[config.mk]
export PLATFORM = asap7
export DESIGN_NAME = sudoku_cell_picker
export DESIGN_NICKNAME = d
export VERILOG_FILES = /design/src/rtl/sudoku_pkg.sv /design/src/rtl/sudoku_used_mask.sv /design/src/rtl/sudoku_cell_picker.sv
export SDC_FILE = /design/constraint.sdc
export NUM_CORES = 1
export LEC_CHECK = 0
export ABC_AREA = 1
export BUFFER_PORTS_ARGS = -buffer_cell BUFx2_ASAP7_75t_R
export CELL_PAD_IN_SITES_DETAIL_PLACEMENT = 0
export CELL_PAD_IN_SITES_GLOBAL_PLACEMENT = 1
export CORE_MARGIN = 1
export CORE_UTILIZATION = 30
export CORNER = BC
export CTS_CLUSTER_DIAMETER = 5
export DETAILED_ROUTE_END_ITERATION = 12
export GPL_ROUTABILITY_DRIVEN = 0
export MAX_ROUTING_LAYER = M5
export PLACE_DENSITY = 0.59
export SLEW_MARGIN = 20
export SYNTH_ARGS = -nofsm -noshare
export SYNTH_HDL_FRONTEND = slang
export SYNTH_HIERARCHICAL = 1
export SYNTH_MINIMUM_KEEP_SIZE = 0
export SYNTH_SLANG_ARGS = --single-unit
[constraint.sdc]
# times in ps, capacitances in fF
create_clock -name in_clka -period 590 [get_ports in_clka]
set_input_delay 118 -clock in_clka [delete_from_list [all_inputs] [get_ports in_clka]]
set_output_delay 118 -clock in_clka [all_outputs]
set_load 1 [all_outputs]
[src/rtl/sudoku_pkg.sv]
// Shared types and index helpers for the Sudoku cell picker.
// Cells are numbered row-major: idx = row*GRID_N + col.
package sudoku_pkg;

    localparam int GRID_N = 9;
    localparam int CELLS  = GRID_N * GRID_N;

    typedef logic [6:0] cell_idx_t;

    typedef struct packed {
        logic [3:0] row;
        logic [3:0] col;
    } cell_rc_t;

    typedef enum logic [2:0] {
        IDLE,
        DRAW,
        PROBE,
        EMIT,
        DONE
    } picker_state_t;

    function automatic cell_idx_t rc_to_idx(input logic [3:0] row, input logic [3:0] col);
        return 7'({3'b000, row} * 7'(GRID_N) + {3'b000, col});
    endfunction

    function automatic cell_rc_t idx_to_rc(input cell_idx_t idx);
        cell_rc_t rc;
        rc.row = 4'(idx / 7'(GRID_N));
        rc.col = 4'(idx % 7'(GRID_N));
        return rc;
    endfunction

endpackage

[src/rtl/sudoku_used_mask.sv]
// One bit per cell recording which cells were already issued this run.
// Indices outside the grid read as free and are never written.
module sudoku_used_mask
    import sudoku_pkg::*;
(
    input  logic      i_clk,
    input  logic      i_clr,
    input  logic      i_set,
    input  cell_idx_t i_idx,
    output logic      o_used
);

    logic [CELLS-1:0] r_mask;
    logic             w_in_range;

    assign w_in_range = (i_idx < 7'(CELLS));
    assign o_used     = w_in_range ? r_mask[i_idx] : 1'b0;

    always_ff @(posedge i_clk) begin
        if (i_clr) begin
            r_mask <= '0;
        end else if (i_set && w_in_range) begin
            r_mask[i_idx] <= 1'b1;
        end
    end

endmodule

[src/rtl/sudoku_cell_picker.sv]
// Turns LFSR words into a run of unique (row, col) Sudoku cell picks.
// Out-of-range or duplicate draws fall back to a linear probe so each pick finishes in bounded time.
module sudoku_cell_picker
    import sudoku_pkg::*;
#(
    parameter int MAX_REJECT = 8
) (
    input  logic        in_clka,
    input  logic        in_reset,
    input  logic        start,
    input  logic [6:0]  num_picks,
    input  logic [23:0] rand_in,
    input  logic        rand_valid,
    output logic        gen_rand_flag,
    output logic        pick_valid,
    input  logic        pick_ready,
    output logic [3:0]  pick_row,
    output logic [3:0]  pick_col,
    output logic        busy,
    output logic        done,
    output logic [7:0]  reject_cnt
);

    picker_state_t r_state, w_state_nxt;
    cell_idx_t     r_idx, w_idx_nxt, w_test_idx, w_draw_idx;
    logic [6:0]    r_n, r_count, w_n_clamped;
    logic [7:0]    r_consec, r_reject_cnt;
    cell_rc_t      r_pick, w_pick_rc;
    logic [3:0]    w_draw_r, w_draw_c;
    logic          w_draw_ok, w_used, w_accept;
    logic          w_start_run, w_mask_set, w_rej_inc, w_consec_inc, w_consec_clr;
    logic          w_idx_load, w_pick_load;
    logic          w_unused_rand;

    assign w_draw_r      = rand_in[3:0];
    assign w_draw_c      = rand_in[7:4];
    assign w_unused_rand = ^rand_in[23:8];
    assign w_draw_ok     = (w_draw_r < 4'(GRID_N)) && (w_draw_c < 4'(GRID_N));
    assign w_draw_idx    = rc_to_idx(w_draw_r, w_draw_c);
    assign w_test_idx    = (r_state == DRAW) ? w_draw_idx : r_idx;
    assign w_n_clamped   = (num_picks > 7'(CELLS)) ? 7'(CELLS) : num_picks;
    assign w_accept      = (r_state == EMIT) && pick_ready;

    sudoku_used_mask u_mask (
        .i_clk  (in_clka),
        .i_clr  (in_reset | w_start_run),
        .i_set  (w_mask_set),
        .i_idx  (w_test_idx),
        .o_used (w_used)
    );

    always_ff @(posedge in_clka) begin
        if (in_reset) begin
            r_state <= IDLE;
        end else begin
            r_state <= w_state_nxt;
        end
    end

    always_comb begin
        w_state_nxt  = r_state;
        w_start_run  = 1'b0;
        w_mask_set   = 1'b0;
        w_rej_inc    = 1'b0;
        w_consec_inc = 1'b0;
        w_consec_clr = 1'b0;
        w_idx_load   = 1'b0;
        w_idx_nxt    = r_idx;
        w_pick_load  = 1'b0;
        w_pick_rc    = '{row: w_draw_r, col: w_draw_c};
        case (r_state)
            IDLE, DONE: begin
                if (start) begin
                    w_start_run = 1'b1;
                    w_state_nxt = (w_n_clamped == 7'd0) ? DONE : DRAW;
                end
            end
            DRAW: begin
                if (rand_valid) begin
                    if (!w_draw_ok) begin
                        w_rej_inc = 1'b1;
                        // Too many misses in a row: derive a start cell and probe instead.
                        if (r_consec == 8'(MAX_REJECT - 1)) begin
                            w_consec_clr = 1'b1;
                            w_idx_load   = 1'b1;
                            w_idx_nxt    = rand_in[6:0] % 7'(CELLS);
                            w_state_nxt  = PROBE;
                        end else begin
                            w_consec_inc = 1'b1;
                        end
                    end else if (w_used) begin
                        w_rej_inc    = 1'b1;
                        w_consec_clr = 1'b1;
                        w_idx_load   = 1'b1;
                        w_idx_nxt    = w_draw_idx;
                        w_state_nxt  = PROBE;
                    end else begin
                        w_consec_clr = 1'b1;
                        w_mask_set   = 1'b1;
                        w_pick_load  = 1'b1;
                        w_state_nxt  = EMIT;
                    end
                end
            end
            PROBE: begin
                if (!w_used) begin
                    w_mask_set  = 1'b1;
                    w_pick_load = 1'b1;
                    w_pick_rc   = idx_to_rc(r_idx);
                    w_state_nxt = EMIT;
                end else begin
                    w_idx_load = 1'b1;
                    w_idx_nxt  = (r_idx == 7'(CELLS - 1)) ? 7'd0 : r_idx + 7'd1;
                end
            end
            EMIT: begin
                if (pick_ready) begin
                    w_state_nxt = (r_count + 7'd1 == r_n) ? DONE : DRAW;
                end
            end
            default: w_state_nxt = IDLE;
        endcase
    end

    always_ff @(posedge in_clka) begin
        if (in_reset) begin
            r_n          <= '0;
            r_count      <= '0;
            r_consec     <= '0;
            r_reject_cnt <= '0;
            r_idx        <= '0;
            r_pick       <= '0;
        end else begin
            if (w_start_run) begin
                r_n          <= w_n_clamped;
                r_count      <= '0;
                r_consec     <= '0;
                r_reject_cnt <= '0;
            end
            if (w_rej_inc && (r_reject_cnt != 8'hFF)) begin
                r_reject_cnt <= r_reject_cnt + 8'd1;
            end
            if (w_consec_clr) begin
                r_consec <= '0;
            end else if (w_consec_inc) begin
                r_consec <= r_consec + 8'd1;
            end
            if (w_idx_load) begin
                r_idx <= w_idx_nxt;
            end
            if (w_pick_load) begin
                r_pick <= w_pick_rc;
            end
            if (w_accept) begin
                r_count <= r_count + 7'd1;
            end
        end
    end

    assign gen_rand_flag = (r_state == DRAW);
    assign pick_valid    = (r_state == EMIT);
    assign busy          = (r_state == DRAW) || (r_state == PROBE) || (r_state == EMIT);
    assign done          = (r_state == DONE);
    assign pick_row      = r_pick.row;
    assign pick_col      = r_pick.col;
    assign reject_cnt    = r_reject_cnt;

endmodule

==> impl_summary.txt, run 1 <==
----------------------------------------------------
[Clocking]
  Later-pin clock latency in the skew report ... 63 ps
  Count of hold buffers inserted by post-cts repair ... 0
  Number of clock sinks ... about 130
  Resized cells post-CTS ... 0
  Clock tree from TritonCTS ... built
  Root buf cell ... BUFx4_ASAP7_75t_R
  TritonCTS Buffers ... 17
  Clock-pin transition on the worst setup and hold timing paths ... 12 ps
  Post-CTS setup buffer count ... 0
  Number of buffers on the longest clock path ... 2
  # H-tree levels ... 4

[Worst setup path]
  Data required, critical path ... roughly 640 ps
  Worst path top cell family by delay ... simple AND/OR/NAND/NOR gates
  Timing startpoint of the critical path ... rand_in[5]
  Worst Path Arrival ... 580 ps
  Reg2Reg Depth ... 23
  Capture instance of the worst register-to-register path ... u_mask/r_mask[12]$_SDFFE_PP0P_
  Worst path depth ... 30
  Setup Crit Path Kind ... in -> reg
  End point of the critical path ... u_mask/r_mask[35]$_SDFFE_PP0P_
  Maximum cell stage delay along the critical path ... 31 ps
  Startpoint class of the critical path ... input pin
  Slowest CP cell ... FAx1_ASAP7_75t_R
  Maximum fanout encountered on the critical timing path ... 5
  Buffers plus inverters on the worst setup path ... 8
  Setup crit end kind ... register
  Source of the worst register-to-register timing path ... r_state[0]$_SDFFE_PP0P_
  Slack of the worst reg-to-reg path ... 95 ps

[Timing]
  Setup slack after layout ... 56.10 ps
  Final setup violation count ... 0
  Tightest slew margin relative to the limit ... 0.4511
  Max Transition Viols Final ... 0
  Measured slew at the worst slew-check pin ... 175.6 ps
  Share of the cycle needed by the critical path after routing ... 0.9049
  Worst setup skew after layout ... around 3.9 ps
  Post-layout minimum cycle time ... 533.9 ps
  Unrepaired setup endpoints after global routing ... no
  Max frequency ... 1873 MHz
  Number of failing hold endpoints at the final stage ... 0
  Setup TNS ... 0 ps

[Final layout]
  ANT cells ... 0
  Layout cell share with drive strength beyond 1 ... 0.3125
  Layout Nets ... 1083
  Most common library cell in the layout ignoring fill and taps ... NAND2x1_ASAP7_75t_R
  Number of filler cells placed in the layout ... 1929
  Commonest cells after routing, fill and taps aside ... NAND2x1_ASAP7_75t_R (139), DFFHQNx1_ASAP7_75t_R (129), INVx1_ASAP7_75t_R (112)
  Final design instance area without fill ... 133.8 sq um
  Synth-to-Final Area Change ... 11.92%

[Detailed routing]
  Final routed wirelength across all metal layers ... 2532 um
  Routed wire per std cell ... 2.106 um
  Vias per inst ... roughly 6.7
  Remaining routing DRC violations ... 0
  Count of vias placed by the detailed router ... 7994
  Number of detailed-routing iterations run before antenna repair ... 4
  DRC violation total after the first TritonRoute iteration ... 114
  Antenna-violating nets left ... 0

[Synthesis]
  Async set or reset register ratio after synthesis ... 0
  Yosys warning count ... 33
  Number of synthesized register bits ... 129
  Top cells by area, synth ... DFFHQNx1_ASAP7_75t_R (31%), NAND2x1_ASAP7_75t_R (11%), AOI21x1_ASAP7_75t_R (9.1%)
  Share of the yosys chip area belonging to registers ... 0.3146
  Library cells used by synthesis ... 44
  Dominant register cell in the synthesized netlist ... DFFHQNx1_ASAP7_75t_R
  Number of nets in the synthesized netlist ... 1021
  Top cell type's share of synthesized area ... 0.3146
  Number of instances in the synthesized netlist ... 981
  Avg Cell Area, Syn ... 0.1219 sq um
  Post-synthesis cell type with the largest combined area ... DFFHQNx1_ASAP7_75t_R
  Syn Std Cell Area ... 119.6 sq um

[Placement]
  Post-DP Area ... roughly 130 sq um
  Place WS ... -9.916 ps
  Half-perimeter wire length of the detailed placement result ... 1842 um
  Number of buffers added on ports ... 39

[Die]
  Core Region ... roughly 390 sq um
  Standard-cell row count ... 73
  Vertical die dimension ... about 22 um
  DIE WIDTH ... between 20 and 25 um
  Effective utilization at floorplan ... 0.3045
  Top-level I/O count ... 56
  Die Area ... roughly 480 sq um

[Global route]
  M2 track demand over resource in global routing ... 0.1597
  Layer carrying the most global-route usage ... M2
  Wire length of the first global-routing pass ... 3958 um
  Largest net degree at the start of global routing ... between 50 and 60
  Global routing M4 resource utilization ... 0.01409
  GRT Resource Usage Total ... 0.08515
  Total gr overflow ... 0
  M3 Track Usage GR ... 0.1296
  Via count of the first global-routing pass ... 7578

[Power and ir drop]
  Worst IR drop on VDD ... 3.545 mV
  Leak ... 0.08918 uW
  PD cells ... 12490 nW/um^2

[Outcome]
  Outcome ... completed

[Job]
  Total of max-cap violations ... 0

[Hold path]
  Hold Path Class ... reg -> reg
  Worst Min Path Start ... u_mask/r_mask[14]$_SDFFE_PP0P_

----------------------------------------------------
report_power, final:
part	internal (uW)	switching, uW
Sequential	375	32.0
Combinational	322	559
Clock	231	153
Total	928	744
how the worst min path moves through the flow:
stage,end,slack [ps],depth (start not counted)
2_1_floorplan,u_mask/r_mask[34]$_SDFFE_PP0P_,34,1
3_5_place_dp,u_mask/r_mask[42]$_SDFFE_PP0P_,35,1
4_1_cts,u_mask/r_mask[42]$_SDFFE_PP0P_,36,1
3_3_place_gp,u_mask/r_mask[66]$_SDFFE_PP0P_,35,1
5_1_grt,u_mask/r_mask[14]$_SDFFE_PP0P_,37,1
6_report,u_mask/r_mask[14]$_SDFFE_PP0P_,35,1
per-stage QoR:
step | hold slack, ps | utilization | cells | total power, uW
floorplan | 34.20 | - | 981 | 1194
global placement | 35.04 | 0.3268 | 1170 | 1307
detailed placement | 35.40 | 0.3268 | 1170 | 1305
CTS | 35.69 | 0.3408 | 1202 | 1688
global route | 36.89 | 0.3408 | 1202 | 1734
finish | 35.38 | 0.3408 | 1202 | 1672
synth_stat cells, types with 14 or more instances:
cell,n
OA211x2_ASAP7_75t_R,18
OAI21x1_ASAP7_75t_R,37
AND3x1_ASAP7_75t_R,34
NOR2x2_ASAP7_75t_R,14
INVx1_ASAP7_75t_R,117
NOR2x1_ASAP7_75t_R,69
DFFHQNx1_ASAP7_75t_R,129
AO32x1_ASAP7_75t_R,16
OA21x2_ASAP7_75t_R,24
BUFx2_ASAP7_75t_R,24
AND2x2_ASAP7_75t_R,77
NAND2x1_ASAP7_75t_R,147
XOR2x2_ASAP7_75t_R,23
AO21x1_ASAP7_75t_R,49
AOI21x1_ASAP7_75t_R,93
flip-flops by register name, indices dropped and copies added (netlist names):
| register | cells |
|---|---|
| u_mask/r_mask | 81 |
| r_n | 7 |
| reject_cnt | 8 |
| r_state | 3 |
| r_count | 7 |
| pick_row | 4 |
| r_consec | 8 |
| pick_col | 4 |
| r_idx | 7 |
layer usage:
metal,up-vias,routed length [um],part of all wire
M4,31,98,0.039
M1,3331,-,-
M3,234,1223,0.48
M5,0,34,0.013
M7,-,0,0
M6,0,0,0
M2,4398,1175,0.46
final cells by class:
type / instances / area, sq um / area share
sequential: 129 / 37.62 / 0.2810
clock buffer: 24 / 4.739 / 0.03540
tap: 146 / 4.257 / 0.03181
multi-input combinational: 682 / 73.12 / 0.5463
clock inverter: 8 / 0.7582 / 0.005665
timing repair buffer: 85 / 7.334 / 0.05479
inverter: 128 / 6.022 / 0.04499
kinds of logic (layout without fill, tap and decap cells):
kind of cell | after synthesis | after routing | synth area share
AOI/OAI and AO/OA | 268 | 268 | 0.2574
xor gates and xnor gates | 27 | 27 | 0.03621
adders and majority gates | 4 | 4 | 0.006828
buffers and inverters | 170 | 245 | 0.08425
DFF | 129 | 129 | 0.3146
and+or+nand+nor | 383 | 383 | 0.3008
(Power assumes the default switching activity.)
==> run 2: changes to the inputs <==
--- a/config.mk
+++ b/config.mk
@@ -9,14 +9,14 @@
 export BUFFER_PORTS_ARGS = -buffer_cell BUFx2_ASAP7_75t_R
 export CELL_PAD_IN_SITES_DETAIL_PLACEMENT = 0
 export CELL_PAD_IN_SITES_GLOBAL_PLACEMENT = 1
-export CORE_MARGIN = 1
+export CORE_ASPECT_RATIO = 0.75
 export CORE_UTILIZATION = 30
 export CORNER = BC
 export CTS_CLUSTER_DIAMETER = 5
 export DETAILED_ROUTE_END_ITERATION = 12
 export GPL_ROUTABILITY_DRIVEN = 0
 export MAX_ROUTING_LAYER = M5
-export PLACE_DENSITY = 0.59
+export PLACE_DENSITY = 0.57
 export SLEW_MARGIN = 20
 export SYNTH_ARGS = -nofsm -noshare
 export SYNTH_HDL_FRONTEND = slang
==> constraint.sdc (replaced) <==
# times in ps, capacitances in fF
create_clock -name in_clka -period 690 [get_ports in_clka]
set_input_delay 138 -clock in_clka [delete_from_list [all_inputs] [get_ports in_clka]]
set_output_delay 138 -clock in_clka [all_outputs]
set_load 1 [all_outputs]
==> impl_summary.txt, run 2 (synthesis gave the netlist of run 1 again) <==
----------------------------------------------------
[Detailed routing]
  Antenna-violating nets left ... 0
  Routed wire per std cell ... between 2 and 2.5 um
  Remaining routing DRC violations ... 0
  Number of detailed-routing iterations run before antenna repair ... 4
  Vias per inst ... approximately 7
  Count of vias placed by the detailed router ... 8011
  DRC violation total after the first TritonRoute iteration ... 104
  Final routed wirelength across all metal layers ... 2605 um

[Worst setup path]
  Source of the worst register-to-register timing path ... r_state[0]$_SDFFE_PP0P_
  Setup crit end kind ... register
  Worst Path Arrival ... between 600 and 700 ps
  Slowest CP cell ... AND3x1_ASAP7_75t_R
  Setup Crit Path Kind ... in -> reg
  Maximum fanout encountered on the critical timing path ... 8
  Timing startpoint of the critical path ... rand_in[5]
  Data required, critical path ... 732 ps
  Startpoint class of the critical path ... input pin
  Maximum cell stage delay along the critical path ... 46 ps

[Final layout]
  Total area of multi-input combinational cells ... 71.89 sq um
  Utilization of the core after routing ... 0.3349
  Number of filler cells placed in the layout ... 1937
  Final design instance area without fill ... 131.0 sq um
  Most common library cell in the layout ignoring fill and taps ... NAND2x1_ASAP7_75t_R
  ANT cells ... 0
  Layout cell share with drive strength beyond 1 ... 0.2744
  Sequential cell area ... 37.62 sq um
  Commonest cells after routing, fill and taps aside ... NAND2x1_ASAP7_75t_R (147), DFFHQNx1_ASAP7_75t_R (129), INVx1_ASAP7_75t_R (116)
  Synth-to-Final Area Change ... 9.583%
  Most flops, register ... u_mask/r_mask
  Layout Nets ... 1051
  Number of flip-flops under the largest register name ... 81

[Power and ir drop]
  Total power consumption of the routed design ... 1477 uW
  Worst IR drop on VDD ... around 2.8 mV
  Leak ... 0.08592 uW
  PD cells ... 11270 nW/um^2

[Die]
  Vertical die dimension ... ~19 um
  Top-level I/O count ... 56
  Die Area ... ~480 sq um
  Effective utilization at floorplan ... 0.3056
  Core Region ... between 300 and 400 sq um
  DIE WIDTH ... 25.05 um
  Standard-cell row count ... 63

[Hold path]
  Hold Path Class ... reg -> reg
  Worst Min Path Start ... u_mask/r_mask[10]$_SDFFE_PP0P_

[Timing]
  Measured slew at the worst slew-check pin ... roughly 230 ps
  Post-layout minimum cycle time ... roughly 630 ps
  Setup TNS ... 0 ps
  Number of failing hold endpoints at the final stage ... 0
  Unrepaired setup endpoints after global routing ... no
  Worst setup skew after layout ... 6.825 ps
  Max frequency ... 1599 MHz
  Tightest slew margin relative to the limit ... 0.2692
  Max Transition Viols Final ... 0
  Final hold slack ... 35.22 ps
  Final setup violation count ... 0
  Share of the cycle needed by the critical path after routing ... 0.9064

[Clocking]
  # H-tree levels ... 4
  Number of buffers on the longest clock path ... 2
  Resized cells post-CTS ... 0
  TritonCTS Buffers ... 17
  Post-CTS setup buffer count ... 0
  Number of clock sinks ... 129
  Later-pin clock latency in the skew report ... roughly 62 ps
  Clock tree from TritonCTS ... built
  Count of hold buffers inserted by post-cts repair ... 0
  Clock-pin transition on the worst setup and hold timing paths ... a little over 10 ps
  Root buf cell ... BUFx8_ASAP7_75t_R

[Global route]
  Total gr overflow ... 0
  GRT Resource Usage Total ... 0.08900
  Wire length of the first global-routing pass ... 4058 um
  Largest net degree at the start of global routing ... 67
  Via count of the first global-routing pass ... 7285

[Placement]
  Half-perimeter wire length of the detailed placement result ... 1905 um
  Number of buffers added on ports ... 39
  Post-DP Area ... 123.2 sq um

[Job]
  Total of max-cap violations ... 0

[Outcome]
  Outcome ... completed

----------------------------------------------------
## run 2: cell types whose count changed in the layout (fill, tap and decap cells not counted), moves of 4 or more
cell and delta:
INVx1_ASAP7_75t_R +4, BUFx10_ASAP7_75t_R -16, BUFx4f_ASAP7_75t_R -4, NAND2x2_ASAP7_75t_R -8, NAND2x1_ASAP7_75t_R +8, AND2x4_ASAP7_75t_R -6, BUFx3_ASAP7_75t_R -25, BUFx6f_ASAP7_75t_R -7
AND2x2_ASAP7_75t_R +6, BUFx16f_ASAP7_75t_R +16
## run 2: final timing paths
check | cells past startpoint | to | slack, ps
max reg2reg | 24 | u_mask/r_mask[33]$_SDFFE_PP0P_ | 115
min reg2reg | 1 | u_mask/r_mask[10]$_SDFFE_PP0P_ | 35
max | 29 | u_mask/r_mask[33]$_SDFFE_PP0P_ | 65
min | 1 | u_mask/r_mask[10]$_SDFFE_PP0P_ | 35
## run 2: cell type report
type	count	area share
timing repair buffer	53	0.03149
tap	126	0.02804
multi-input combinational	682	0.5486
clock buffer	20	0.04617
inverter	128	0.04517
clock inverter	12	0.01346
sequential	129	0.2870
## run 2: routing by layer
layer | wire length [um] | part of all wire | vias to the layer above | GRT usage
M7 | 0 | 0 | - | -
M5 | 39 | 0.015 | 0 | 0.01379
M3 | 1103 | 0.42 | 235 | 0.1162
M4 | 107 | 0.041 | 54 | 0.01764
M1 | - | - | 3267 | -
M2 | 1355 | 0.52 | 4455 | 0.1878
M6 | 0 | 0 | 0 | -
## run 2: report_power, final
part	internal (uW)	switching, uW	leakage, uW
registers	322	27.7	0.0212
logic	248	461	0.0577
clock network	264	155	0.00698
total	833	643	0.0859
## run 2: worst max-delay path: cells and delay by family
family          cells  cell delay (ps)
simple gates       14              251
fa+ha+maj           3               70
compound gates      4               65
xor+xnor            1               23
buf+inv             7              110
## run 2: metrics by stage
step / std cells / setup slack [ps]
after floorplan: 981 / 25.95
after global placement: 1118 / 11.92
after detailed placement: 1118 / 9.786
after CTS: 1150 / 65.39
after global routing: 1150 / 39.82
final: 1150 / 64.58
